$ cat src/rtl/seq_bit_serializer_if.sv
// Word-input handshake bundle for seq_bit_serializer.
// A word transfers on a rising edge where in_valid and in_ready are both high;
// in_ready depends on registers only, so it never combinationally waits on in_valid.
interface seq_bit_serializer_if #(
  parameter int WIDTH = 8
);
  localparam int LW = $clog2(WIDTH + 1);

  logic [WIDTH-1:0] in_data;
  logic [LW-1:0]    in_len;
  logic             in_valid;
  logic             in_ready;

  modport master (output in_data, output in_len, output in_valid, input in_ready);
  modport slave  (input in_data, input in_len, input in_valid, output in_ready);
endinterface

$ cat src/rtl/seq_bit_serializer.sv
// Parallel-to-serial bit source: MSB-first, one bit per clock, with a one-word
// holding register so consecutive words stream with no idle bit between them.
module seq_bit_serializer #(
  parameter int WIDTH = 8,
  localparam int LW = $clog2(WIDTH + 1)
) (
  input  logic                  clk,
  input  logic                  rst_n,
  seq_bit_serializer_if.slave   in_if,
  output logic                  x,
  output logic                  x_valid,
  output logic                  word_done,
  output logic                  busy
);

  localparam logic [LW-1:0] WIDTH_L = LW'(WIDTH);
  localparam logic [LW-1:0] ONE_L   = LW'(1);

  logic [WIDTH-1:0] sh;
  logic [LW-1:0]    cnt;
  logic [WIDTH-1:0] hd_data;
  logic [LW-1:0]    hd_len;
  logic             hd_full;

  logic [LW-1:0]    len_eff;
  logic [LW-1:0]    shamt;
  logic [WIDTH-1:0] load_data;
  logic             len_zero;
  logic             cnt_le1;
  logic             accept;

  // Left-align the valid field; the WIDTH-wide shift drops any bits above len.
  always_comb begin
    len_eff   = (in_if.in_len > WIDTH_L) ? WIDTH_L : in_if.in_len;
    shamt     = WIDTH_L - len_eff;
    load_data = in_if.in_data << shamt;
    len_zero  = (len_eff == '0);
    cnt_le1   = (cnt <= ONE_L);
  end

  assign in_if.in_ready = !hd_full;
  assign accept         = in_if.in_valid & !hd_full;

  assign x         = sh[WIDTH-1];
  assign x_valid   = (cnt != '0);
  assign word_done = (cnt == ONE_L);
  assign busy      = x_valid | hd_full;

  always_ff @(posedge clk or negedge rst_n) begin
    if (!rst_n) begin
      sh      <= '0;
      cnt     <= '0;
      hd_data <= '0;
      hd_len  <= '0;
      hd_full <= 1'b0;
    end else if (cnt_le1 && hd_full) begin
      // Held word takes over right as the last bit leaves: zero-gap streaming.
      sh      <= hd_data;
      cnt     <= hd_len;
      hd_data <= '0;
      hd_len  <= '0;
      hd_full <= 1'b0;
    end else if (cnt_le1 && accept && !len_zero) begin
      sh  <= load_data;
      cnt <= len_eff;
    end else begin
      if (cnt != '0) begin
        sh  <= sh << 1;
        cnt <= cnt - ONE_L;
      end
      // Reaching here with a non-empty accepted word implies cnt > 1.
      if (accept && !len_zero) begin
        hd_data <= load_data;
        hd_len  <= len_eff;
        hd_full <= 1'b1;
      end
    end
  end

endmodule

$ cat src/flat_wrapper.sv
// flat-port wrapper written by rule: the top's interface ports become plain ports
module seq_bit_serializer_flat 
#(
  parameter int WIDTH = 8,
  localparam int LW = $clog2(WIDTH + 1)
)
  (clk, rst_n, x, x_valid, word_done, busy, in_if_in_data, in_if_in_len, in_if_in_valid, in_if_in_ready);
  seq_bit_serializer_if #(.WIDTH(WIDTH)) in_if_i ();
  input  logic clk;
  input  logic rst_n;
  output logic x;
  output logic x_valid;
  output logic word_done;
  output logic busy;
  input wire logic [$bits(in_if_i.in_data)-1:0] in_if_in_data;
  input wire logic [$bits(in_if_i.in_len)-1:0] in_if_in_len;
  input wire logic [$bits(in_if_i.in_valid)-1:0] in_if_in_valid;
  output wire logic [$bits(in_if_i.in_ready)-1:0] in_if_in_ready;
  assign in_if_i.in_data = in_if_in_data;
  assign in_if_i.in_len = in_if_in_len;
  assign in_if_i.in_valid = in_if_in_valid;
  assign in_if_in_ready = in_if_i.in_ready;
  seq_bit_serializer #(.WIDTH(WIDTH)) u_core (.clk(clk), .rst_n(rst_n), .in_if(in_if_i), .x(x), .x_valid(x_valid), .word_done(word_done), .busy(busy));
endmodule
$ cat config.mk
export PLATFORM = asap7
export DESIGN_NAME = seq_bit_serializer_flat
export DESIGN_NICKNAME = d
export VERILOG_FILES = /design/src/rtl/seq_bit_serializer_if.sv /design/src/rtl/seq_bit_serializer.sv /design/src/flat_wrapper.sv
export SDC_FILE = /design/constraint.sdc
export NUM_CORES = 1
export LEC_CHECK = 0
export BUFFER_PORTS_ARGS = -buffer_cell BUFx2_ASAP7_75t_R
export CAP_MARGIN = 20
export CORE_UTILIZATION = 30
export CORNER = BC
export CTS_BUF_LIST = BUFx8_ASAP7_75t_R
export DETAILED_ROUTE_END_ITERATION = 8
export PLACE_DENSITY = 0.54
export SYNTH_ARGS = -nofsm -noshare
export SYNTH_HDL_FRONTEND = slang
export SYNTH_SLANG_ARGS = --single-unit
$ cat constraint.sdc
# times in ps, capacitances in fF
create_clock -name clk -period 220 [get_ports clk]
set_clock_uncertainty 10 [all_clocks]
set_input_delay 33 -clock clk [delete_from_list [all_inputs] [get_ports clk]]
set_output_delay 33 -clock clk [all_outputs]
set_load 10 [all_outputs]
==> flow_summary.json, run 1 <==
{
  "drt-m2-wl_um": 248,
  "vdd_drop_max_uv": 7120,
  "arrival_ps": 169,
  "register_area_um2": 9.48,
  "p_per_area_nw_per_um2": 35400,
  "grt_max_degree": 26,
  "die_area_um2": 122,
  "worst_pin_slew_ps": 89.4,
  "syn_inst": 183,
  "min_path_type": "input port to asynchronous set/reset pin",
  "syn_area_um2": 24.7,
  "synth_top_area_share_pct": 38.4,
  "hold_violations": 0,
  "dr_total_vias": 1883,
  "worst_setup_path_start_kind": "register",
  "place_hpwl_um": 422,
  "p_switching_mw": 0.417,
  "fin_nets": 247,
  "netlist_top_cells_area": "DFFASRHQNx1 (38%), OA21x2 (6.2%), AO21x1 (5.3%)",
  "tns_ps": 0,
  "min_period_ps": 212,
  "route.m4.wl_um": 41,
  "rsz0062_at_grt": "false",
  "cts_tree": "built",
  "clk_latency_ps": 35,
  "port_buffers": 19,
  "die_h_um": 11.1,
  "p_leak_nw": 15.1,
  "cts_buffer_depth": 2,
  "dpl_cell_area_um2": 29.2,
  "grt_pass1_wl_um": 868,
  "maxCapViolCount": 0,
  "path_class": "register to primary output",
  "synth.distinct_cells": 30,
  "cts_made_buffers": 3,
  "grt_use_total_pct": 5.54,
  "wl_um": 550,
  "coreArea_um2": 80.4,
  "n_antenna_cell": 0,
  "setup_violations": 0,
  "die_w_um": 11.1,
  "synthArstFlopShare_pct": 100,
  "path_clk_slew_ps": 13,
  "drive_gt1_share_pct": 36.4,
  "crit_fanout": 5,
  "gp_congestion": 0.538,
  "ys.warnings.count": 1,
  "numClockSinks": 25,
  "endpoint_kind": "primary output",
  "avgViaCountPerCell": 6.34,
  "slew_viol_final": 0,
  "ys_seq_elements": 25,
  "yosysTopAreaCell": "DFFASRHQNx1",
  "ios": 20,
  "fillerInstances": 419,
  "utilization_pct": 37.1,
  "area_growth_pct": 20.9,
  "drtIter0Drc": 32,
  "initial_core_util_pct": 30.7,
  "fin_total_pwr_mw": 1.06,
  "p_comb_share_pct": 56.8,
  "htreeDepth": 1,
  "ys.flop_type": "DFFASRHQNx1",
  "period_share_pct": 96.2,
  "synth_seq_area_share_pct": 38.4,
  "wl_m3_um": 253,
  "cts_root_buffer": "BUFx8",
  "clockPowerShare_pct": 11.2,
  "swShare_pct": 39.5,
  "status": "completed",
  "syn_area_per_cell_um2": 0.135,
  "first_pass_iters": 4,
  "fin_area_um2": 29.8,
  "grt_pass1_vias": 1741,
  "fmax_mhz": 4720,
  "pwr-share-seq_pct": 32.0,
  "grt-ovfl-total": 0,
  "relSlewSlack_pct": 72.1,
  "antenna_left": 0,
  "multi_input_area_um2": 13.9,
  "worst-r2r-cell-count": 6,
  "internal-power_mw": 0.639,
  "drt-wirelength-per-cell_um": 1.85,
  "cp_data_required_time_ps": 177,
  "floorplan.rows": 33,
  "drc": 0
}
## final cells by class
class / instances / area share, %
sequential: 25 / 31.8
tie: 25 / 3.67
clock buffer: 3 / 1.76
tap: 66 / 6.46
multi-input combinational: 134 / 46.6
timing repair buffer: 28 / 7.24
clock inverter: 1 / 0.147
inverter: 15 / 2.30
## routing by layer
layer | vias to the layer above | global-route usage (%) | share of wire, %
M1 | 726 | - | -
M2 | 1064 | 14.4 | 45
M3 | 87 | 10.3 | 46
M4 | 6 | 1.08 | 7.5
M5 | 0 | 1.30 | 1.5
M6 | 0 | 0 | 0
M7 | - | 0 | 0
## logic make-up after synthesis
kind of cell    count (synthesis)  share of synthesized area (%)
compound gates                 65                           29.6
buf+inv                        23                           5.26
other cells                     1                          0.177
simple gates                   65                           24.0
xor+xnor                        4                           2.60
flops                          25                           38.4
## worst paths after layout
path	endpoint	startpoint	slack, ps
setup reg to reg	u_core.sh[7]$_DFFE_PN0P_	u_core.cnt[3]$_DFFE_PN0P_	20
hold reg to reg	u_core.hd_data[0]$_DFFE_PN0P_	u_core.hd_data[0]$_DFFE_PN0P_	37
min in group clk	u_core.hd_data[0]$_DFFE_PN0P_	in_if_in_data[0]	9
hold / removal	u_core.sh[5]$_DFFE_PN0P_	rst_n	9
setup / recovery	busy	u_core.cnt[1]$_DFFE_PN0P_	8
max in group asynchronous	u_core.hd_data[2]$_DFFE_PN0P_	rst_n	170
## power groups by stage
stage	Sequential, mW	Clock, mW	Combinational (mW)
after floorplan	0.340	0	0.524
after global placement	0.342	0	0.603
after detailed placement	0.343	0	0.603
after CTS	0.339	0.120	0.605
after global routing	0.343	0.125	0.628
final	0.338	0.118	0.600
## registers in the layout (all words and copies together), names as in the netlist
| name | count |
|---|---|
| u_core.sh | 8 |
| u_core.cnt | 4 |
| u_core.hd_data | 8 |
| u_core.hd_len | 4 |
| u_core.hd_full | 1 |
## Yosys cell counts, types with 3 or more instances
| library cell | instances |
|---|---|
| AO32x1 | 9 |
| BUFx3 | 4 |
| OA211x2 | 5 |
| OA21x2 | 15 |
| AND2x2 | 14 |
| AO21x1 | 15 |
| BUFx2 | 4 |
| AOI21x1 | 3 |
| OAI21x1 | 10 |
| NOR2x1 | 8 |
| OR2x2 | 5 |
| OR3x1 | 11 |
| DFFASRHQNx1 | 25 |
| AND3x1 | 11 |
| XNOR2x2 | 3 |
| INVx1 | 15 |
| NAND2x1 | 11 |
## timing repair
action / 4_1_cts / 5_1_grt
gates resized for setup: 0 / 0
hold buffers: 0 / 1
endpoints found under the hold margin: 0 / 3
setup buffers: 0 / 0
## layout by cell type (no fill, tap or decap), types with 2 or more instances in the layout
master	Yosys	routed
DFFASRHQNx1	25	25
TIEHIx1	1	25
INVx1	15	15
AND2x2	14	14
XNOR2x2	3	3
OR3x1	11	11
OA222x2	2	2
NAND2x1	11	10
BUFx2	4	20
AOI21x1	3	3
OA21x2	15	15
OR2x2	5	5
AO32x1	9	9
BUFx3	4	8
AO222x2	2	2
AO21x1	15	15
OAI21x1	10	10
BUFx8	0	3
OA211x2	5	5
NOR2x1	8	8
AND3x1	11	11
## stage by stage
| step | instances | hold WS [ps] | worst slack, ps |
|---|---|---|---|
| 5_1_grt | 297 | 9.36 | 3.86 |
| 4_1_cts | 296 | 0.0787 | 7.49 |
| 6_report | 297 | 8.69 | 8.35 |
| 2_1_floorplan | 207 | 6.10 | -2.55 |
| 3_3_place_gp | 292 | 36.1 | 8.48 |
| 3_5_place_dp | 292 | 35.9 | 9.47 |
## critical path: stages, from the launching register on
cell         delay [ps]
DFFASRHQNx1          50
AND3x1               33
AND3x1               20
INVx1                 5
BUFx2                24
Power figures use the tool's default switching activity.
==> run 2: changes to the inputs <==
- SETUP_SLACK_MARGIN: unset -> 15.0
==> run 2 against run 1 <==
Largest power group unchanged; clock power is essentially flat; sequential cell count unchanged; die area did not move; maximum frequency grew 3.8%; highest routed layer unchanged; critical path depth rose by 1.
==> flow_summary.json, run 2 (synthesis gave the netlist of run 1 again) <==
{
  "die_w_um": 11.1,
  "gp_congestion": 0.540,
  "critPathMaxStageDelay_ps": 46,
  "setup_violations": 0,
  "cpMaxStageDelayCell": "DFFASRHQNx1",
  "die_h_um": 11.1,
  "avgViaCountPerCell": 6.50,
  "worst_path_most_repeated_cell": "BUFx6f",
  "holdPathStages": 3,
  "port_buffers": 19,
  "status": "completed",
  "grt_pass1_wl_um": 884,
  "fin_nets": 251,
  "place_hpwl_um": 430,
  "utilization_pct": 37.9,
  "dpl_cell_area_um2": 29.2,
  "path_class": "register to primary output",
  "n_antenna_cell": 0,
  "fillerInstances": 428,
  "cts_root_buffer": "BUFx8",
  "drtIter0Drc": 60,
  "arrival_ps": 161,
  "hold_ws_ps": 9.28,
  "clk_latency_ps": 36,
  "fin_area_um2": 30.5,
  "grt_pass1_vias": 1754,
  "dr_total_vias": 1958,
  "numClockSinks": 25,
  "coreArea_um2": 80.4,
  "drc": 0,
  "grt-ovfl-total": 0,
  "final_cell_mix": "DFFASRHQNx1 (25), TIEHIx1 (25), BUFx2 (18)",
  "fmax_mhz": 4900,
  "drive_gt1_share_pct": 37.9,
  "tns_ps": 0,
  "min_path_type": "input port to register",
  "cts_made_buffers": 3,
  "vdd_drop_max_uv": 7040,
  "worst_setup_path_start_kind": "register",
  "die_area_um2": 122,
  "drt-wirelength-per-cell_um": 1.88,
  "htreeDepth": 1,
  "cp_data_required_time_ps": 177,
  "first_pass_iters": 3,
  "antenna_left": 0,
  "ios": 20,
  "endpoint_kind": "primary output",
  "area_growth_pct": 23.6,
  "wl_um": 565,
  "hold_violations": 0,
  "cts_buffer_depth": 2,
  "worst-r2r-cell-count": 7,
  "cts_tree": "built",
  "min_period_ps": 204,
  "path_clk_slew_ps": 14,
  "floorplan.rows": 33,
  "crit_fanout": 3,
  "grt_max_degree": 26,
  "period_share_pct": 92.7,
  "initial_core_util_pct": 30.7,
  "p_leak_nw": 15.9,
  "slew_viol_final": 0,
  "crit_chain": "AND3x4 > BUFx6f > AND3x1 > INVx1 > BUFx6f",
  "grt_use_total_pct": 5.72,
  "reg_top3": "u_core.hd_data: 8 flops, u_core.sh: 8 flops",
  "rsz0062_at_grt": "true",
  "worst_pin_slew_ps": 83.7,
  "p_per_area_nw_per_um2": 36000,
  "relSlewSlack_pct": 73.8,
  "maxCapViolCount": 0
}
run 2: changes by cell type in the layout (fill, tap and decap cells not counted):
| cell | delta |
|---|---|
| BUFx3 | +4 |
| BUFx2 | -2 |
| BUFx6f | +2 |
| AND2x2 | -1 |
| AND2x4 | +1 |
| AND3x1 | -1 |
| AND3x4 | +1 |
run 2: final cells by class:
type,count,area (um2),share of cell area (%)
clock buffer,3,0.525,1.72
clock inverter,1,0.0437,0.144
inverter,15,0.685,2.25
multi-input combinational,134,14.1,46.2
sequential,25,9.48,31.1
tap,66,1.92,6.32
tie,25,1.09,3.59
timing repair buffer,32,2.65,8.71
run 2: critical path, delay by kind of cell, from the launching register on:
kind                   cells  cell delay (ps)
and+or+nand+nor            2               41
buffers and inverters      3               37
DFF                        1               46
run 2: routing by layer:
metal | up-vias | global-route usage, % | part of all wire [%] | wire [um]
M1 | 734 | - | - | -
M2 | 1117 | 14.4 | 43 | 243
M3 | 101 | 10.7 | 46 | 262
M4 | 6 | 1.41 | 8.8 | 50
M5 | 0 | 1.47 | 1.4 | 8
M6 | 0 | 0 | 0 | 0
M7 | - | 0 | 0 | 0
run 2: final timing paths:
path | start | end | slack [ps]
max | u_core.cnt[1]$_DFFE_PN0P_ | busy | 16
min | in_if_in_data[0] | u_core.hd_data[0]$_DFFE_PN0P_ | 9
max reg2reg | u_core.cnt[3]$_DFFE_PN0P_ | u_core.sh[5]$_DFFE_PN0P_ | 18
min reg2reg | u_core.sh[6]$_DFFE_PN0P_ | u_core.sh[6]$_DFFE_PN0P_ | 37
max in group asynchronous | rst_n | u_core.hd_len[2]$_DFFE_PN0P_ | 172
min in group asynchronous | rst_n | u_core.sh[6]$_DFFE_PN0P_ | 9
run 2: report_power, final:
group | internal [mW] | switching [mW] | total, mW | leakage, nW
Combinational | 0.324 | 0.321 | 0.645 | 12.6
Clock | 0.0632 | 0.0548 | 0.118 | 0.473
Sequential | 0.279 | 0.0535 | 0.333 | 2.79
run 2: timing repair:
item / 4_1_cts / 5_1_grt
endpoints found under the hold margin: 0 / 2
pin swaps: 1 / 1
endpoints found under the setup margin: 2 / 2
setup buffers: 3 / 1
gates resized for setup: 7 / 0
hold buffers: 0 / 1
run 2: per-stage QoR:
stage                     setup slack, ps  cells  total power [mW]
after floorplan                     -2.53    207             0.867
after CTS                            13.1    299              1.09
after detailed placement             12.6    292             0.946
final                                16.1    301              1.10
after global routing                 12.4    301              1.13
after global placement               13.3    292             0.946
==> run 3: changes to the inputs <==
- GPL_TIMING_DRIVEN: unset -> 0
==> run 3 against run 2 <==
The run now ends with hold timing unresolved; clock-buffer cell count unchanged; final cell count rose by 0.33%; highest routed layer unchanged; sequential cell count unchanged; via count is 2.0% lower; critical endpoint unchanged; critical path type unchanged; largest power group unchanged.
==> flow_summary.json, run 3 (synthesis gave the netlist of run 1 again) <==
{
  "path_delay_family": "flip-flops",
  "numClockSinks": 25,
  "drtIter0Drc": 41,
  "crit_fanout": 3,
  "path_clk_slew_ps": 13,
  "setup_violations": 0,
  "floorplan.rows": 33,
  "grt-ovfl-total": 0,
  "die_area_um2": 122,
  "min_period_ps": 202,
  "crit_buf_inv": 3,
  "grt_max_degree": 26,
  "grt_pass1_wl_um": 892,
  "relSlewSlack_pct": 74.6,
  "clk_latency_ps": 34,
  "worst-r2r-cell-count": 7,
  "n_antenna_cell": 0,
  "cts_hold_buf": 0,
  "p_leak_nw": 16.0,
  "dpl_cell_area_um2": 29.2,
  "drive_gt1_share_pct": 37.7,
  "cts_made_buffers": 3,
  "vdd_drop_max_uv": 7730,
  "violations": "hold timing",
  "period_share_pct": 91.8,
  "drt-wirelength-per-cell_um": 1.82,
  "critPathMaxStageDelay_ps": 43,
  "htreeDepth": 1,
  "first_pass_iters": 4,
  "worst_setup_path_start_kind": "register",
  "place_hpwl_um": 425,
  "avgViaCountPerCell": 6.35,
  "area_growth_pct": 23.7,
  "p_per_area_nw_per_um2": 36100,
  "endpoint_kind": "primary output",
  "fillerInstances": 442,
  "place_inst": 292,
  "maxCapViolCount": 0,
  "rsz0062_at_grt": "true",
  "crit_chain": "AND3x1 > BUFx6f > AND3x1 > INVx1 > BUFx6f",
  "grt_pass1_vias": 1777,
  "min_path_type": "input port to asynchronous set/reset pin",
  "wl_um": 550,
  "port_buffers": 19,
  "fin_nets": 252,
  "cts_tree": "built",
  "gp_congestion": 0.541,
  "antenna_left": 0,
  "fmax_mhz": 4950,
  "final_cell_mix": "DFFASRHQNx1 (25), TIEHIx1 (25), BUFx2 (20)",
  "utilization_pct": 38.0,
  "fin_area_um2": 30.5,
  "stdcell_count": 302,
  "cts_buffer_depth": 2,
  "hold_ws_ps": -0.300,
  "hold_violations": 3,
  "fin_total_pwr_mw": 1.10,
  "status": "finished with violations",
  "grt_use_total_pct": 5.68,
  "worst-path-stages": 5,
  "initial_core_util_pct": 30.7,
  "dr_total_vias": 1919,
  "ios": 20,
  "cpMaxStageDelayCell": "DFFASRHQNx1",
  "cp_data_required_time_ps": 177,
  "die_h_um": 11.1,
  "arrival_ps": 159,
  "drc": 0,
  "worst_pin_slew_ps": 81.3,
  "coreArea_um2": 80.4,
  "die_w_um": 11.1,
  "cts_root_buffer": "BUFx8",
  "path_class": "register to primary output",
  "slew_viol_final": 0,
  "reg_top3": "u_core.hd_data: 8 flops, u_core.sh: 8 flops"
}
## run 3: path summary, 6_finish.rpt
check	from	end	slack, ps
worst max-delay path	u_core.cnt[1]$_DFFE_PN0P_	busy	18
worst min-delay path	rst_n	u_core.sh[5]$_DFFE_PN0P_	-0.3
worst max register to register	u_core.cnt[1]$_DFFE_PN0P_	u_core.hd_data[3]$_DFFE_PN0P_	21
worst min register to register	u_core.hd_data[6]$_DFFE_PN0P_	u_core.hd_data[6]$_DFFE_PN0P_	36
max in group asynchronous	rst_n	u_core.sh[0]$_DFFE_PN0P_	185
min in group clk	in_if_in_data[0]	u_core.hd_data[0]$_DFFE_PN0P_	9
## run 3: metal layers
metal,GRT usage [%],wire [um],vias to the layer above
M7,0,0,-
M6,0,0,0
M2,14.2,243,1084
M4,1.28,40,5
M1,-,-,736
M5,1.26,7,0
M3,10.9,259,94
## run 3: layout make-up
cell class              instances  area (um2)  share of cell area [%]
plain buffers                   8       0.744                    2.44
flip-flops and latches         25        9.48                    31.1
clock inverters                 1      0.0437                   0.143
inverters                      15       0.685                    2.25
clock buffers                   3       0.525                    1.72
multi-input cells             134        14.0                    45.9
tie cells                      25        1.09                    3.59
well taps                      66        1.92                    6.31
repair buffers                 25        2.00                    6.55
## run 3: what timing repair did
action,4_1_cts,5_1_grt
endpoints found under the setup margin,2,7
endpoints found under the hold margin,0,0
pin swaps,1,1
setup buffers,6,0
resized for setup,3,4
cloned,0,0
## run 3: where the power goes
group / internal (mW) / total [mW] / switching, mW
clock network: 0.0632 / 0.116 / 0.0531
registers: 0.279 / 0.325 / 0.0461
logic: 0.333 / 0.659 / 0.326
## run 3: metrics by stage
| stage | TNS [ps] | setup slack [ps] |
|---|---|---|
| after floorplan | -2.53 | -2.53 |
| after global placement | 0 | 16.2 |
| after detailed placement | 0 | 15.8 |
| after CTS | 0 | 16.7 |
| after global routing | 0 | 14.2 |
| final | 0 | 17.9 |
